[src/rtl/tmr_pkg.sv]
// Shared types and replica indices for the TMR voter/monitor.
package tmr_pkg;

    typedef enum logic [1:0] {
        ST_OK      = 2'd0,
        ST_SUSPECT = 2'd1,
        ST_FAILED  = 2'd2
    } replica_state_e;

    localparam int unsigned NUM_REPLICAS = 3;
    localparam int unsigned IDX_A        = 0;
    localparam int unsigned IDX_B        = 1;
    localparam int unsigned IDX_C        = 2;

endpackage

[src/rtl/tmr_replica_monitor.sv]
// Per-replica health tracker: mismatch-streak FSM plus saturating error counter.
module tmr_replica_monitor
    import tmr_pkg::*;
#(
    parameter int unsigned PERSIST   = 4,
    parameter int unsigned CNT_WIDTH = 8
) (
    input  logic                 clk,
    input  logic                 rst,
    input  logic                 i_valid,
    input  logic                 i_mismatch,
    input  logic                 i_clear,
    output logic                 o_failed,
    output logic [CNT_WIDTH-1:0] o_err_cnt
);

    localparam int unsigned SW = $clog2(PERSIST + 1);
    localparam logic [SW-1:0] STREAK_MAX = SW'(PERSIST);

    replica_state_e       r_state;
    replica_state_e       w_state_nxt;
    logic [SW-1:0]        r_streak;
    logic [SW-1:0]        w_streak_nxt;
    logic [CNT_WIDTH-1:0] r_cnt;
    logic [CNT_WIDTH-1:0] w_cnt_nxt;

    always_ff @(posedge clk or posedge rst) begin
        if (rst) begin
            r_state  <= ST_OK;
            r_streak <= '0;
            r_cnt    <= '0;
        end else begin
            r_state  <= w_state_nxt;
            r_streak <= w_streak_nxt;
            r_cnt    <= w_cnt_nxt;
        end
    end

    // Clear dominates; otherwise only valid samples move the FSM and counter.
    always_comb begin
        w_state_nxt  = r_state;
        w_streak_nxt = r_streak;
        w_cnt_nxt    = r_cnt;
        if (i_clear) begin
            w_state_nxt  = ST_OK;
            w_streak_nxt = '0;
            w_cnt_nxt    = '0;
        end else if (i_valid) begin
            if (i_mismatch && (r_cnt != '1)) begin
                w_cnt_nxt = r_cnt + CNT_WIDTH'(1);
            end
            case (r_state)
                ST_OK: begin
                    if (i_mismatch) begin
                        w_streak_nxt = SW'(1);
                        w_state_nxt  = (STREAK_MAX == SW'(1)) ? ST_FAILED : ST_SUSPECT;
                    end
                end
                ST_SUSPECT: begin
                    if (i_mismatch) begin
                        w_streak_nxt = r_streak + SW'(1);
                        if (w_streak_nxt == STREAK_MAX) begin
                            w_state_nxt = ST_FAILED;
                        end
                    end else begin
                        w_state_nxt  = ST_OK;
                        w_streak_nxt = '0;
                    end
                end
                ST_FAILED: begin
                    w_state_nxt = ST_FAILED;
                end
                default: begin
                    w_state_nxt  = ST_OK;
                    w_streak_nxt = '0;
                end
            endcase
        end
    end

    assign o_failed  = (r_state == ST_FAILED);
    assign o_err_cnt = r_cnt;

endmodule

[src/rtl/tmr_voter_monitor.sv]
// Registered bitwise-majority TMR voter with per-replica failure tracking and
// degraded-mode steering to the last healthy replica.
module tmr_voter_monitor
    import tmr_pkg::*;
#(
    parameter int unsigned WIDTH     = 8,
    parameter int unsigned PERSIST   = 4,
    parameter int unsigned CNT_WIDTH = 8
) (
    input  logic                 clk,
    input  logic                 rst,
    input  logic                 valid_in,
    input  logic [WIDTH-1:0]     a,
    input  logic [WIDTH-1:0]     b,
    input  logic [WIDTH-1:0]     c,
    input  logic                 clear_fail,
    output logic [WIDTH-1:0]     out,
    output logic                 valid_out,
    output logic [2:0]           mismatch,
    output logic [2:0]           failed,
    output logic                 all_failed,
    output logic [CNT_WIDTH-1:0] err_cnt_a,
    output logic [CNT_WIDTH-1:0] err_cnt_b,
    output logic [CNT_WIDTH-1:0] err_cnt_c
);

    logic [WIDTH-1:0]     w_word [NUM_REPLICAS];
    logic [CNT_WIDTH-1:0] w_cnt  [NUM_REPLICAS];
    logic [WIDTH-1:0]     w_maj;
    logic [WIDTH-1:0]     w_vote;
    logic [2:0]           w_mis;
    logic [2:0]           w_failed;
    logic [WIDTH-1:0]     r_out;
    logic                 r_valid;
    logic [2:0]           r_mis;

    assign w_word[IDX_A] = a;
    assign w_word[IDX_B] = b;
    assign w_word[IDX_C] = c;
    assign w_maj = (a & b) | (b & c) | (a & c);

    for (genvar gi = 0; gi < NUM_REPLICAS; gi++) begin : g_mon
        assign w_mis[gi] = (w_word[gi] != w_maj);

        tmr_replica_monitor #(
            .PERSIST   (PERSIST),
            .CNT_WIDTH (CNT_WIDTH)
        ) u_mon (
            .clk        (clk),
            .rst        (rst),
            .i_valid    (valid_in),
            .i_mismatch (w_mis[gi]),
            .i_clear    (clear_fail),
            .o_failed   (w_failed[gi]),
            .o_err_cnt  (w_cnt[gi])
        );
    end

    // With exactly two replicas failed, pass the survivor through untouched.
    always_comb begin
        w_vote = w_maj;
        case (w_failed)
            3'b011:  w_vote = w_word[IDX_C];
            3'b101:  w_vote = w_word[IDX_B];
            3'b110:  w_vote = w_word[IDX_A];
            default: w_vote = w_maj;
        endcase
    end

    always_ff @(posedge clk or posedge rst) begin
        if (rst) begin
            r_out   <= '0;
            r_valid <= 1'b0;
            r_mis   <= '0;
        end else if (valid_in) begin
            r_out   <= w_vote;
            r_valid <= 1'b1;
            r_mis   <= w_mis;
        end else begin
            r_valid <= 1'b0;
            r_mis   <= '0;
        end
    end

    assign out        = r_out;
    assign valid_out  = r_valid;
    assign mismatch   = r_mis;
    assign failed     = w_failed;
    assign all_failed = &w_failed;
    assign err_cnt_a  = w_cnt[IDX_A];
    assign err_cnt_b  = w_cnt[IDX_B];
    assign err_cnt_c  = w_cnt[IDX_C];

endmodule

[config.mk]
export PLATFORM = ihp-sg13g2
export DESIGN_NAME = tmr_voter_monitor
export DESIGN_NICKNAME = d
export VERILOG_FILES = /design/src/rtl/tmr_pkg.sv /design/src/rtl/tmr_replica_monitor.sv /design/src/rtl/tmr_voter_monitor.sv
export SDC_FILE = /design/constraint.sdc
export NUM_CORES = 1
export LEC_CHECK = 0
export BUFFER_PORTS_ARGS = -buffer_cell sg13g2_buf_2
export CAP_MARGIN = 20
export CORE_ASPECT_RATIO = 1.75
export CORE_UTILIZATION = 58
export DETAILED_ROUTE_END_ITERATION = 8
export GPL_TIMING_DRIVEN = 0
export PLACE_DENSITY = 0.89
export SLEW_MARGIN = 20
export SYNTH_ARGS = -nofsm -noshare
export SYNTH_HDL_FRONTEND = slang
export SYNTH_SLANG_ARGS = --single-unit
export TNS_END_PERCENT = 30
[constraint.sdc]
create_clock -name clk -period 1.76 [get_ports clk]
set_clock_uncertainty 0.1 [all_clocks]
set_input_delay 0.352 -clock clk [delete_from_list [all_inputs] [get_ports clk]]
set_output_delay 0.352 -clock clk [all_outputs]
set_load 0.03 [all_outputs]
[ihp-sg13g2_excerpts/config.mk]
# Some lines of ihp-sg13g2/config.mk
# The design's config.mk overrides what is set with ?=.
export DONT_USE_CELLS += \
sg13g2_lgcp_1 \
sg13g2_sighold \
sg13g2_slgcp_1 \
sg13g2_dfrbp_2
export MIN_ROUTING_LAYER    ?= Metal2
export MAX_ROUTING_LAYER    ?= Metal5
[ihp-sg13g2_excerpts/tech.lef]
# Some lines of ihp-sg13g2/lef/sg13g2_tech.lef
LAYER Metal1
  TYPE ROUTING ;
  DIRECTION HORIZONTAL ;
  PITCH 0.42 ;
  WIDTH 0.16 ;
END Metal1
LAYER Metal2
  TYPE ROUTING ;
  DIRECTION VERTICAL ;
  PITCH 0.48 ;
  WIDTH 0.20 ;
END Metal2
LAYER Metal3
  TYPE ROUTING ;
  DIRECTION HORIZONTAL ;
  PITCH 0.42 ;
  WIDTH 0.20 ;
END Metal3
LAYER Metal4
  TYPE ROUTING ;
  DIRECTION VERTICAL ;
  PITCH 0.48 ;
  WIDTH 0.20 ;
END Metal4
LAYER Metal5
  TYPE ROUTING ;
  DIRECTION HORIZONTAL ;
  PITCH 0.42 ;
  WIDTH 0.20 ;
END Metal5
# Some lines of ihp-sg13g2/lef/sg13g2_stdcell.lef
SITE CoreSite
  CLASS CORE ;
  SIZE 0.48 BY 3.78 ;
END CoreSite
[ihp-sg13g2_excerpts/setRC.tcl]
# Some lines of ihp-sg13g2/setRC.tcl
# Resistance in kohm and capacitance in pF, per um of wire. Final timing uses extracted values instead.
set_layer_rc -layer Metal2 -resistance 2.53519E-03 -capacitance 1.69121E-04
set_layer_rc -layer Metal3 -resistance 1.54329E-03 -capacitance 1.82832E-04
set_layer_rc -layer Metal4 -resistance 6.31424E-04 -capacitance 1.66454E-04
set_layer_rc -layer Metal5 -resistance 6.84051E-04 -capacitance 8.57431E-05
set_wire_rc -signal -resistance 2.07259E-03 -capacitance 1.73072E-04
set_wire_rc -clock -resistance 2.48603E-03 -capacitance 1.44812E-04
[ihp-sg13g2_excerpts/cells.lib]
/* Excerpt of the cell library that the flow read, with its values unchanged. It holds, for a
   selection of cell families, the type with the most total area after synthesis (run 1). It also
   covers part of the worst setup path after synthesis (run 1). Delay tables are given for some arcs
   of that path, cut to the rows and columns near its slews and loads. Where several tables fit an
   arc's edges, the slowest sets its delay; tables that set no delay on this path are left out.
   Further tables are examples, with their first few index points only. Other cells, attributes and
   tables are omitted. */
/* ihp-sg13g2/lib/sg13g2_stdcell_typ_1p20V_25C.lib */
library (sg13g2_stdcell_typ_1p20V_25C) {
  delay_model : table_lookup;
  capacitive_load_unit (1,pf);
  leakage_power_unit : "1pW";
  time_unit : "1ns";
  voltage_unit : "1V";
  nom_temperature : 25;
  nom_voltage : 1.2;
  operating_conditions (sg13g2_stdcell_typ_1p20V_25C) {
    process : 1;
    temperature : 25;
    voltage : 1.2;
  }
  power_lut_template (POWER_7x7ds1) {
    variable_1 : input_transition_time;
    variable_2 : total_output_net_capacitance;
  }
  lu_table_template (TIMING_DELAY_7x7ds1) {
    variable_1 : input_net_transition;
    variable_2 : total_output_net_capacitance;
  }
  power_lut_template (passive_POWER_7x1ds1) {
    variable_1 : input_transition_time;
  }
  cell (sg13g2_a21oi_1) {
    area : 9.072;
    cell_leakage_power : 114.477;
    pin (Y) {
      direction : "output";
      function : "!((A1*A2)+B1)";
      max_capacitance : 0.3;
    }
    pin (A1) {
      direction : "input";
      capacitance : 0.00301392;
    }
    pin (A2) {
      direction : "input";
      capacitance : 0.00304949;
    }
    pin (B1) {
      direction : "input";
      capacitance : 0.00287829;
    }
  }
  cell (sg13g2_a221oi_1) {
    area : 14.5152;
    pin (Y) {
      direction : "output";
      function : "!((A1*A2)+(B1*B2)+C1)";
      max_capacitance : 0.3;
      timing () {
        related_pin : "A2";
        timing_sense : negative_unate;
        timing_type : combinational;
        when : "(A1 * B1 * !B2 * !C1)";
        cell_rise (TIMING_DELAY_7x7ds1) {
          index_1 ("0.0186, 0.0966, 0.174");
          index_2 ("0.001, 0.0234, 0.039");
          values ( \
            "0.118621, 0.318279, 0.455509", \
            "0.148888, 0.349803, 0.48724", \
            "0.16945, 0.373222, 0.510878" \
          );
        }
      }
    }
    pin (A1) {
      direction : "input";
      capacitance : 0.00296655;
    }
    pin (A2) {
      direction : "input";
      capacitance : 0.00300247;
    }
    pin (B1) {
      direction : "input";
      capacitance : 0.00292453;
    }
    pin (B2) {
      direction : "input";
      capacitance : 0.00302059;
    }
    pin (C1) {
      direction : "input";
      capacitance : 0.0028559;
    }
  }
  cell (sg13g2_buf_8) {
    area : 23.5872;
    cell_leakage_power : 692.69;
    pin (X) {
      direction : "output";
      function : "A";
      max_capacitance : 2.4;
      timing () {
        related_pin : "A";
        timing_sense : positive_unate;
        timing_type : combinational;
        cell_rise (TIMING_DELAY_7x7ds1) {
          index_1 ("0.0186, 0.0966");
          index_2 ("0.001, 0.1872");
          values ( \
            "0.0558704, 0.128711", \
            "0.0936785, 0.167695" \
          );
        }
      }
    }
    pin (A) {
      direction : "input";
      capacitance : 0.00856578;
    }
  }
  cell (sg13g2_dfrbpq_1) {
    area : 48.9888;
    cell_leakage_power : 510.516;
    pin (Q) {
      direction : "output";
      function : "IQ";
      max_capacitance : 0.3;
    }
    pin (CLK) {
      direction : "input";
      capacitance : 0.00276968;
      internal_power () {
        rise_power (passive_POWER_7x1ds1) {
          index_1 ("0.0186, 0.0966");
          values ( \
            "0.0110468, 0.0106605" \
          );
        }
      }
    }
    pin (D) {
      direction : "input";
      capacitance : 0.00141962;
    }
    pin (RESET_B) {
      direction : "input";
      capacitance : 0.00508666;
    }
    ff (IQ,IQN) {
      clear : "RESET_B'";
      clocked_on : "CLK";
      next_state : "D";
    }
  }
  cell (sg13g2_mux2_1) {
    area : 18.144;
    cell_leakage_power : 246.339;
    pin (X) {
      direction : "output";
      function : "(!S*A0)+(S*A1)";
      max_capacitance : 0.3;
      timing () {
        related_pin : "S";
        timing_sense : negative_unate;
        timing_type : combinational;
        when : "(A0 * !A1)";
        cell_rise (TIMING_DELAY_7x7ds1) {
          index_1 ("0.0186, 0.0966, 0.174, 0.3294");
          index_2 ("0.001, 0.0234");
          values ( \
            "0.115562, 0.184804", \
            "0.148863, 0.218209", \
            "0.169573, 0.238893", \
            "0.198968, 0.268352" \
          );
        }
      }
      internal_power () {
        related_pin : "S";
        rise_power (POWER_7x7ds1) {
          index_1 ("0.0186, 0.0966");
          index_2 ("0.001, 0.0234");
          values ( \
            "0.00907677, 0.00945737", \
            "0.00898543, 0.00934673" \
          );
        }
      }
    }
    pin (A0) {
      direction : "input";
      capacitance : 0.00278055;
    }
    pin (A1) {
      direction : "input";
      capacitance : 0.00288461;
    }
    pin (S) {
      direction : "input";
      capacitance : 0.00505031;
    }
  }
  cell (sg13g2_nand4_1) {
    area : 10.8864;
    pin (Y) {
      direction : "output";
      function : "!(A*B*C*D)";
      max_capacitance : 0.3;
      timing () {
        related_pin : "D";
        timing_sense : negative_unate;
        timing_type : combinational;
        cell_fall (TIMING_DELAY_7x7ds1) {
          index_1 ("0.0186, 0.0966");
          index_2 ("0.001, 0.0234");
          values ( \
            "0.0829563, 0.26089", \
            "0.108794, 0.289985" \
          );
        }
      }
    }
    pin (A) {
      direction : "input";
      capacitance : 0.00287103;
    }
    pin (B) {
      direction : "input";
      capacitance : 0.00301034;
    }
    pin (C) {
      direction : "input";
      capacitance : 0.00302907;
    }
    pin (D) {
      direction : "input";
      capacitance : 0.00299934;
    }
  }
  cell (sg13g2_nor2b_1) {
    area : 9.072;
    pin (Y) {
      direction : "output";
      function : "!(A+!B_N)";
      max_capacitance : 0.3;
      timing () {
        related_pin : "B_N";
        timing_sense : positive_unate;
        timing_type : combinational;
        cell_rise (TIMING_DELAY_7x7ds1) {
          index_1 ("0.0186, 0.0966");
          index_2 ("0.001, 0.0234");
          values ( \
            "0.0718906, 0.203199", \
            "0.105429, 0.236985" \
          );
        }
      }
    }
    pin (A) {
      direction : "input";
      capacitance : 0.00292348;
    }
    pin (B_N) {
      direction : "input";
      capacitance : 0.00226593;
    }
  }
}
Use of the excerpt's cells after synthesis (run 1) --
Cells by type:
- dfrbpq_1 | number 51, area 2498.4 µm²
- mux2_1 | number 28, area 508.0 µm²
- a21oi_1 | number 43, area 390.1 µm²
- buf_8 | number 16, area 377.4 µm²
- nor2b_1 | number 34, area 308.4 µm²
- a221oi_1 | number 3, area 43.5 µm²
- nand4_1 | number 2, area 21.8 µm²
- other types (25) | number 276, area 2432.7 µm²
- all cells | number 453, area 6580.5 µm²

Slew, load and delay along the worst setup path after synthesis (run 1) --
OpenSTA, ideal clock, no wires.
Start of the path: kind input-to-reg, arrival at the input port 0.3520 ns
Arc by arc:
- buf_8 | timing arc A->X, edge in and out rise->rise, slew at the input 0.0000 ns, load 0.0203 pF, cell delay 0.0544 ns
- nor2b_1 | timing arc B_N->Y, edge in and out rise->rise, slew at the input 0.0228 ns, load 0.0058 pF, cell delay 0.1015 ns
- mux2_1 | timing arc A0->X, edge in and out rise->rise, slew at the input 0.0665 ns, load 0.0057 pF, cell delay 0.1138 ns
- nor4_2 | timing arc A->Y, edge in and out rise->fall, slew at the input 0.0435 ns, load 0.0120 pF, cell delay 0.0530 ns
- a221oi_1 | timing arc A2->Y, edge in and out fall->rise, slew at the input 0.0425 ns, load 0.0039 pF, cell delay 0.1534 ns
- buf_4 | timing arc A->X, edge in and out rise->rise, slew at the input 0.1179 ns, load 0.0292 pF, cell delay 0.1443 ns
- nand4_1 | timing arc D->Y, edge in and out rise->fall, slew at the input 0.0495 ns, load 0.0050 pF, cell delay 0.1252 ns
- mux2_1 | timing arc S->X, edge in and out fall->rise, slew at the input 0.1145 ns, load 0.0014 pF, cell delay 0.1549 ns
At the end point: data arrival time 1.2526 ns, required time 1.5419 ns, slack 0.2893 ns

==> key figures, run 1 <==
Placement
  • Gp weighted congestion: 0.5145
  • Port buffer count: 50
  • Detailed placement HPWL: 11.52 mm
  • Post-Place Cell Area: 7201 µm²

Worst setup path
  • Worst path required time: 1.78 ns
  • Worst reg2reg path depth: 9
  • Worst path bufs/invs: 3
  • CP max FO: 8
  • RR Endpoint: g_mon[1].u_mon.o_err_cnt[4]
  • Arr. time, crit path: 1.65 ns
  • Crit-path cells: and2_1 > and2_1 > buf_4 > and4_1 > a221oi_1 > buf_4 > buf_1 > nand3_1 > mux2_1
  • CP delay by family, top: simple AND/OR/NAND/NOR gates
  • Setup crit start kind: register
  • CP Capture Type: register
  • Worst R2R Start: g_mon[1].u_mon.o_err_cnt[0]
  • CP peak stage delay: 0.24 ns
  • R2r setup slk: 0.13 ns
  • Setup CP Type: register to register
  • Slowest CP cell: dfrbpq_1

Synth
  • Complex-gate fraction of the synthesized area: 13.97%
  • Unique masters post-synth: 32
  • Post-Synthesis Cells: 453
  • Largest family of logic cells by synthesized area: simple AND/OR/NAND/NOR gates
  • Mean Syn Cell Area: 14.53 µm²
  • Multiplexer share of the synthesized area: 7.720%
  • Sequential area share after synthesis: 37.97%
  • Simple-Gate Fraction of Synth Area: 29.09%
  • Xor/xnor share of the synthesized area: 0.6617%
  • Synth Flop Type: dfrbpq_1
  • Syn. warnings: 1
  • Netlist Area Pre-Place: 6581 µm²
  • Flops & latches, synth: 51
  • Post-Syn Nets: 481

Timing
  • Slew Limit Fails: 0
  • Min Hold Slack: 0.1380 ns
  • Max-fanout violation count: 0
  • RSZ-0062 raised after global routing: false
  • Tmin final: 1.629 ns
  • TNS Setup: 0 ns
  • Slew HR: 89.91%
  • Fmax achieved: 0.6138 GHz
  • Fin crit share: 92.57%
  • Slew of the pin with the lowest slew margin: 0.2531 ns
  • Final setup violation count: 0
  • Final hold viol count: 0

Floorplanning
  • Horiz. Die Dim: 115.5 µm
  • Row count: 36
  • Die area: 20,320 µm²
  • Core area: 10,910 µm²
  • Initial Utilization: 60.33%
  • Die Y: 175.9 µm
  • Tap Cells: 0
  • I/O pin total: 68

Finish
  • Most common cell after layout, fill and taps aside: buf_2
  • P&R area growth vs syn: 12.66%
  • Nets: 567
  • N_diodes: 0
  • Final Util: 67.96%
  • Most frequent cells in the layout: buf_2, nand2_1, dfrbpq_1
  • Share of cells above drive strength 1: 17.34%
  • Final std cell area, no fill: 7414 µm²

GRT
  • Gr usage total: 9.544%
  • First-pass GRT wire length: 21.69 mm
  • Largest net degree at the start of global routing: 9
  • Vias in the first global route: 3,218
  • Initial antenna violation count: 0
  • Total grt overflow: 0

Clock network
  • Clock sink total: 51
  • Clk root buf: buf_4
  • Longest Clk Path Bufs: 2
  • Htree depth: 3
  • CTS Hold Bufs: 0
  • Clock latency reported for the late side of the worst-skew pair: 0.24 ns
  • Num CTS Buffers: 9
  • CTS tree: built
  • Worst-path clk slew: 0.05 ns

Outcome
  • Status: finished, final reports clean

Power
  • Peak VDD IR: 0.001637 V
  • Switch share: 20.19%
  • P_leak: 263.7 nW
  • Sequential share of power: 66.4%
  • Clock power share: 18.4%
  • Psw: 502.9 µW
  • Combinational share of power: 15.2%
  • Tot Pwr: 2.491 mW
  • Pwr Density: 336.0 nW/µm²
  • Pint: 1.988 mW

Drt
  • Residual DRC: 0
  • Routed WL per cell: 26.02 µm
  • Routed length on Metal2: 7.686 mm
  • WL Metal4: 1.529 mm
  • Metal3 wire length: 4.868 mm
  • Post-Route WL: 14.11 mm
  • Post-route ant nets: 0
  • Drt pass-1 iters: 5
  • Top Layer Used: Metal5
  • Routed vias/inst: 6.546
  • Routed via count: 3,548
  • Initial DRC count: 332

Flow run
  • Max-cap violations: 0

Hold path
  • Min-Delay Path Depth: 1
  • Hold endpoint: valid_out
  • Worst Hold Class: input port to register
  • Hold path startpoint: valid_in
-- power groups by stage --
stage / registers (mW) / logic (mW) / clock network [mW]
4_1_cts: 1.65 / 0.379 / 0.458
5_1_grt: 1.66 / 0.410 / 0.499
2_1_floorplan: 1.71 / 0.227 / 0
3_5_place_dp: 1.67 / 0.378 / 0
3_3_place_gp: 1.68 / 0.351 / 0
6_report: 1.65 / 0.379 / 0.458
-- worst reg2reg max path, stage delays in order, from the launching register on --
cell      delay [ns]
dfrbpq_1        0.24
and2_1          0.14
and2_1          0.10
buf_4           0.10
and4_1          0.23
a221oi_1        0.10
buf_4           0.11
buf_1           0.14
nand3_1         0.09
mux2_1          0.17
-- layer usage --
layer   vias to the layer above  track usage, %
Metal4                        4           1.524
Metal2                     1567           28.82
Metal1                     1757               -
Metal3                      220           10.66
Metal5                        -               0
-- cell type report --
| cell class | instances | area [µm²] |
|---|---|---|
| Inverter | 22 | 121.6 |
| Buffer | 40 | 578.8 |
| Clock buffer | 9 | 130.6 |
| Fill cell | 537 | 3495 |
| Multi-Input combinational cell | 340 | 3389 |
| Clock inverter | 5 | 27.22 |
| Sequential cell | 51 | 2498 |
| Timing Repair Buffer | 75 | 667.7 |
-- logic make-up after synthesis --
kind of cell           count (synthesis)
AND/OR/NAND/NOR                      216
AO/OA/AOI/OAI                         93
buffers and inverters                 62
flip-flops                            51
multiplexers                          28
XOR/XNOR                               3
-- worst max-delay path by stage --
stage,start,end,depth (start not counted)
3_5_place_dp,b[7],g_mon[1].u_mon.o_err_cnt[4],9
3_3_place_gp,rst,g_mon[2].u_mon.r_streak[2],2
2_1_floorplan,rst,g_mon[0].u_mon.o_err_cnt[0],1
6_report,g_mon[1].u_mon.o_err_cnt[0],g_mon[1].u_mon.o_err_cnt[4],9
5_1_grt,g_mon[2].u_mon.r_state[0],all_failed,7
4_1_cts,g_mon[2].u_mon.r_state[1],all_failed,7
-- per-stage QoR --
stage	setup slack [ns]	std cells
2_1_floorplan	0.2078	453
3_3_place_gp	-0.1818	503
3_5_place_dp	0.008393	526
4_1_cts	0.04258	541
5_1_grt	0.04729	542
6_report	0.1308	542
-- what timing repair did --
item	in CTS	in global routing
setup buffers	1	1
endpoints found under the setup margin	1	4
pin swaps	0	1
gates resized for setup	3	3
-- cell usage after synthesis, types with 7 or more instances --
master / number / share of area, %
dfrbpq_1: 51 / 38
nand2_1: 51 / 5.6
a21oi_1: 43 / 5.9
nor2_1: 39 / 4.3
nor2b_1: 34 / 4.7
mux2_1: 28 / 7.7
o21ai_1: 26 / 3.6
nand3_1: 25 / 3.4
inv_1: 22 / 1.8
nor3_1: 17 / 2.3
buf_1: 16 / 1.8
buf_8: 16 / 5.7
and2_1: 14 / 1.9
a21o_1: 10 / 1.9
a22oi_1: 10 / 1.6
and4_1: 7 / 1.5
-- sequential cells by signal, summed over array words and instances, names as in the netlist --
register,flops
valid_out,1
g_mon.u_mon.o_err_cnt,24
g_mon.u_mon.r_streak,9
g_mon.u_mon.r_state,6
out,8
mismatch,3
No activity file was read; power rests on OpenSTA's default activity.
==> run 2: changes to the inputs <==
- CORE_UTILIZATION: 58 -> 35
- PLACE_DENSITY: 0.89 -> 0.6
- clock period: 1.76 -> 1.7 ns (I/O delays scaled with it)
==> key figures, run 2 (same netlist as run 1, synthesis figures left out) <==
Outcome
  • Status: finished, final reports clean

Timing
  • Slew Limit Fails: 0 (unchanged)
  • Slew of the pin with the lowest slew margin: 0.3242 ns (+0.07107 ns)
  • Max-fanout violation count: 0 (unchanged)
  • Final hold viol count: 0 (unchanged)
  • Tmin final: 1.577 ns (-0.05267 ns)
  • Final setup violation count: 0 (unchanged)
  • RSZ-0062 raised after global routing: false
  • Final WS setup: 0.1235 ns (-0.007328 ns)
  • Fmax achieved: 0.6343 GHz (+3.3%)
  • Slew HR: 87.07% (-2.8 points)
  • Fin crit share: 92.74% (+0.17 points)
  • TNS Setup: 0 ns (unchanged)

Placement
  • Port buffer count: 50 (unchanged)
  • Detailed placement HPWL: 12.18 mm (+5.7%)
  • DP Worst Slack: -0.1038 ns (-0.1121 ns)
  • Gp weighted congestion: 0.5086 (-1.1%)
  • Placed cells: 526 (unchanged)
  • Post-Place Cell Area: 7201 µm² (unchanged)

Finish
  • Most common cell after layout, fill and taps aside: buf_2
  • Max reg flops: 24 (unchanged)
  • N_diodes: 0 (unchanged)
  • Share of cells above drive strength 1: 17.46% (+0.12 points)
  • Final std cell area, no fill: 7512 µm² (+1.3%)
  • Final Non-Filler Cells: 544 (+0.37%)
  • P&R area growth vs syn: 14.14%
  • Most frequent cells in the layout: buf_2, nand2_1, dfrbpq_1
  • Nets: 569 (+0.35%)

Floorplanning
  • Initial Utilization: 35.89% (-24 points)
  • Die area: 30,000 µm² (+48%)
  • Die Y: 216.4 µm (+23%)
  • Tap Cells: 0 (unchanged)
  • Row count: 47 (+31%)
  • Core area: 18,330 µm² (+68%)
  • Horiz. Die Dim: 138.7 µm (+20%)
  • I/O pin total: 68 (unchanged)

Worst setup path
  • Setup crit start kind: register
  • CP max FO: 8 (unchanged)
  • Setup CP Type: register to register
  • RR Endpoint: g_mon[1].u_mon.o_err_cnt[5]
  • Worst path required time: 1.66 ns (-0.12 ns)
  • R2r setup slk: 0.12 ns (about the same)
  • Worst R2R Start: g_mon[1].u_mon.o_err_cnt[0]
  • CP Capture Type: register
  • Worst reg2reg path depth: 9 (unchanged)
  • Arr. time, crit path: 1.54 ns (-0.11 ns)

GRT
  • Initial antenna violation count: 0 (unchanged)
  • Gr usage total: 6.972% (-2.6 points)
  • Largest net degree at the start of global routing: 9 (unchanged)
  • Vias in the first global route: 3,335 (+3.6%)
  • Total grt overflow: 0 (unchanged)
  • First-pass GRT wire length: 23.13 mm (+6.6%)

Drt
  • Drt pass-1 iters: 4 (-1)
  • Top Layer Used: Metal4
  • WL Metal4: 711 µm (-53%)
  • Metal3 wire length: 6.115 mm (+26%)
  • Routed length on Metal2: 8.419 mm (+9.5%)
  • Post-Route WL: 15.25 mm (+8.1%)
  • Routed WL per cell: 28.03 µm (+7.7%)
  • Routed vias/inst: 6.423 (-1.9%)
  • Post-route ant nets: 0 (unchanged)
  • Initial DRC count: 163 (-51%)
  • Residual DRC: 0 (unchanged)
  • Routed via count: 3,494 (-1.5%)

Power
  • Peak VDD IR: 0.009871 V (+500%)
  • P_leak: 716.2 nW (+170%)
  • Tot Pwr: 2.821 mW (+13%)
  • Pwr Density: 375.5 nW/µm² (+12%)

Clock network
  • Clock latency reported for the late side of the worst-skew pair: 0.18 ns (-0.06 ns)
  • Longest Clk Path Bufs: 2 (unchanged)
  • Clk root buf: buf_8
  • Worst-path clk slew: 0.03 ns (-0.02 ns)
  • CTS Hold Bufs: 0 (unchanged)
  • Num CTS Buffers: 9 (unchanged)
  • Htree depth: 3 (unchanged)
  • CTS tree: built
  • Clock sink total: 51 (unchanged)

Hold path
  • Hold path startpoint: valid_in
  • Hold endpoint: valid_out
  • Min-Delay Path Depth: 1 (unchanged)
  • Worst Hold Class: input port to register

Flow run
  • Max-cap violations: 0 (unchanged)
run 2: changes by cell type in the layout (fill, tap and decap cells not counted), sizes merged:
cell | previous run | this run
buf | 124 | 126
run 2: area by class of cell:
| type | instances | area (µm²) |
|---|---|---|
| flip-flops and latches | 51 | 2500 |
| plain buffers | 40 | 577.0 |
| repair buffers | 77 | 684.0 |
| inverters | 22 | 121.6 |
| fillers | 1159 | 10820 |
| clock inverters | 5 | 27.22 |
| clock buffers | 9 | 212.3 |
| multi-input cells | 340 | 3389 |
run 2: how the worst max path moves through the flow:
| stage | slack (ns) | endpoint | start | cells after the start |
|---|---|---|---|---|
| after global routing | 0.01 | out[5] | g_mon[0].u_mon.r_state[1] | 8 |
| after detailed placement | -0.10 | g_mon[1].u_mon.o_err_cnt[5] | b[4] | 9 |
| after CTS | 0.007 | all_failed | g_mon[2].u_mon.r_state[1] | 7 |
| final | 0.12 | g_mon[1].u_mon.o_err_cnt[5] | g_mon[1].u_mon.o_err_cnt[0] | 9 |
| after floorplan | 0.16 | g_mon[0].u_mon.o_err_cnt[0] | rst | 1 |
| after global placement | -0.33 | g_mon[0].u_mon.r_streak[2] | rst | 2 |
run 2: report_power, final:
part           total (mW)  switching (mW)  internal [mW]
Clock               0.707           0.308          0.398
Sequential           1.72          0.0313           1.69
Combinational       0.395           0.221          0.174
Total                2.82           0.560           2.26
run 2: critical path: stages, from the launching register on:
cell and delay, ns:
dfrbpq_1 0.21, and2_1 0.12, and2_1 0.08, buf_4 0.08, and4_1 0.12, a221oi_1 0.18, buf_4 0.15, buf_2 0.12
nand4_1 0.14, mux2_1 0.16
run 2: repair_timing:
action	in CTS	in global routing
endpoints found under the hold margin	0	0
setup buffers	1	3
endpoints found under the setup margin	2	10
resized for setup	2	5
pin swaps	0	1
run 2: routing by layer:
metal,track usage [%],vias up
Metal3,9.328,113
Metal5,0,-
Metal2,19.46,1618
Metal4,0.3662,0
Metal1,-,1763
run 2: stage by stage:
stage / util (%) / hold slack [ns]
2_1_floorplan: - / 0.1809
4_1_cts: 40.65 / 0.1667
3_5_place_dp: 39.28 / 0.1819
3_3_place_gp: 38.37 / 0.1796
6_report: 40.97 / 0.1824
5_1_grt: 40.97 / 0.1618
==> run 3: changes to the inputs <==
- MAX_ROUTING_LAYER: unset -> Metal4
==> key figures, run 3 (same netlist as run 1, synthesis figures left out) <==
Floorplanning
  • Die Y: 216.4 µm (unchanged)
  • Core area: 18,330 µm² (unchanged)
  • Row count: 47 (unchanged)
  • Die area: 30,000 µm² (unchanged)
  • Horiz. Die Dim: 138.7 µm (unchanged)
  • I/O pin total: 68 (unchanged)
  • Initial Utilization: 35.89% (unchanged)
  • Tap Cells: 0 (unchanged)

Finish
  • Nets: 569 (unchanged)
  • Share of cells above drive strength 1: 17.46% (unchanged)
  • Final Non-Filler Cells: 544 (unchanged)
  • FILL cells: 1,159 (unchanged)
  • Final std cell area, no fill: 7512 µm² (unchanged)
  • Register area: 2500 µm² (unchanged)
  • N_diodes: 0 (unchanged)
  • Max reg flops: 24 (unchanged)
  • Most frequent cells in the layout: buf_2, nand2_1, dfrbpq_1
  • Footprint of the multi-input gates: 3389 µm² (unchanged)
  • P&R area growth vs syn: 14.14% (unchanged)
  • Most common cell after layout, fill and taps aside: buf_2

Timing
  • Min Hold Slack: 0.1811 ns (-0.001223 ns)
  • Final hold viol count: 0 (unchanged)
  • RSZ-0062 raised after global routing: false
  • Slew Limit Fails: 0 (unchanged)
  • Slew of the pin with the lowest slew margin: 0.3324 ns (+0.008244 ns)
  • Tmin final: 1.578 ns (+0.001514 ns)
  • Final setup violation count: 0 (unchanged)
  • Slew HR: 86.74% (-0.33 points)
  • Fin crit share: 92.82% (about the same)
  • Fmax achieved: 0.6337 GHz (about the same)
  • Max-fanout violation count: 0 (unchanged)

Worst setup path
  • Worst path required time: 1.66 ns (about the same)
  • CP max FO: 8 (unchanged)
  • Setup CP Type: register to register
  • RR Endpoint: g_mon[1].u_mon.o_err_cnt[5]
  • Worst R2R Start: g_mon[1].u_mon.o_err_cnt[0]
  • Arr. time, crit path: 1.54 ns (about the same)
  • CP Capture Type: register
  • Worst reg2reg path depth: 9 (unchanged)
  • R2r setup slk: 0.12 ns (about the same)
  • Setup crit start kind: register

GRT
  • Total grt overflow: 0 (unchanged)
  • Initial antenna violation count: 0 (unchanged)
  • Largest net degree at the start of global routing: 9 (unchanged)
  • Vias in the first global route: 3,335 (unchanged)
  • First-pass GRT wire length: 23.15 mm (about the same)
  • Gr usage total: 9.676% (+2.7 points)

Clock network
  • CTS tree: built
  • Clock latency reported for the late side of the worst-skew pair: 0.18 ns (about the same)
  • Clk root buf: buf_8
  • Worst-path clk slew: 0.03 ns (about the same)
  • Num CTS Buffers: 9 (unchanged)
  • Longest Clk Path Bufs: 2 (unchanged)
  • Htree depth: 3 (unchanged)
  • Clock sink total: 51 (unchanged)

Power
  • Peak VDD IR: 0.009925 V (+0.55%)
  • Pwr Density: 375.8 nW/µm² (about the same)
  • P_leak: 716.2 nW (unchanged)

Hold path
  • Hold path startpoint: valid_in
  • Hold endpoint: valid_out
  • Min-Delay Path Depth: 1 (unchanged)
  • Worst Hold Class: input port to register

Placement
  • Gp weighted congestion: 0.6311 (+24%)
  • Post-Place Cell Area: 7201 µm² (unchanged)
  • Placed cells: 526 (unchanged)
  • Detailed placement HPWL: 12.18 mm (unchanged)
  • Port buffer count: 50 (unchanged)

Drt
  • Routed via count: 3,496 (+0.057%)
  • Drt pass-1 iters: 4 (unchanged)
  • Metal3 wire length: 6.086 mm (-0.47%)
  • Routed vias/inst: 6.426 (about the same)
  • Residual DRC: 0 (unchanged)
  • Initial DRC count: 145 (-11%)
  • Routed WL per cell: 28.08 µm (+0.18%)
  • Post-Route WL: 15.27 mm (+0.18%)
  • WL Metal4: 695 µm (-2.3%)
  • Post-route ant nets: 0 (unchanged)
  • Routed length on Metal2: 8.491 mm (+0.86%)

Flow run
  • Max-cap violations: 0 (unchanged)

Outcome
  • Status: finished, final reports clean
==> run 3: per-stage QoR <==
stage	utilization (%)	worst slack, ns	power [mW]	setup TNS [ns]
final	40.97	0.1220	2.823	0
after global routing	40.97	0.008327	2.919	0
after CTS	40.65	0.006640	2.841	0
after detailed placement	39.28	-0.1038	2.131	-0.6394
after global placement	38.37	-0.3261	2.110	-15.69
after floorplan	-	0.1598	2.002	0
==> run 3: repair_timing <==
action | in CTS | in global routing
setup buffers | 1 | 3
resized for setup | 2 | 5
endpoints found under the setup margin | 2 | 10
pin swaps | 0 | 1
hold buffers | 0 | 0
==> run 3: how the worst max path moves through the flow <==
| stage | from | end | slack [ns] | depth (start not counted) |
|---|---|---|---|---|
| floorplan | rst | g_mon[0].u_mon.o_err_cnt[0] | 0.16 | 1 |
| global placement | rst | g_mon[0].u_mon.r_streak[2] | -0.33 | 2 |
| detailed placement | b[4] | g_mon[1].u_mon.o_err_cnt[5] | -0.10 | 9 |
| CTS | g_mon[2].u_mon.r_state[1] | all_failed | 0.007 | 7 |
| global route | g_mon[0].u_mon.r_state[1] | out[5] | 0.008 | 8 |
| finish | g_mon[1].u_mon.o_err_cnt[0] | g_mon[1].u_mon.o_err_cnt[5] | 0.12 | 9 |
==> run 3: layout make-up <==
cell class / instances / share of cell area, %
multi-input combinational: 340 / 45.12
inverter: 22 / 1.618
sequential: 51 / 33.28
clock inverter: 5 / 0.3623
buffer: 40 / 7.681
timing repair buffer: 77 / 9.106
clock buffer: 9 / 2.826
==> run 3: power breakdown <==
| group | total [mW] | switching [mW] | internal [mW] |
|---|---|---|---|
| logic | 0.395 | 0.220 | 0.174 |
| clock network | 0.709 | 0.310 | 0.399 |
| registers | 1.72 | 0.0311 | 1.69 |
| total | 2.82 | 0.562 | 2.26 |
==> run 3: worst max-delay path, stage by stage, from the launching register on <==
cell and delay [ns]:
dfrbpq_1 0.21, and2_1 0.12, and2_1 0.08, buf_4 0.08
and4_1 0.12, a221oi_1 0.18, buf_4 0.15, buf_2 0.12
nand4_1 0.14, mux2_1 0.16
==> run 3: per-layer routing <==
layer / GRT usage, % / up-vias / part of all wire (%)
Metal1: - / 1762 / -
Metal2: 19.47 / 1626 / 56
Metal3: 9.304 / 108 / 40
Metal4: 0.3662 / 0 / 4.6
Metal5: - / - / 0
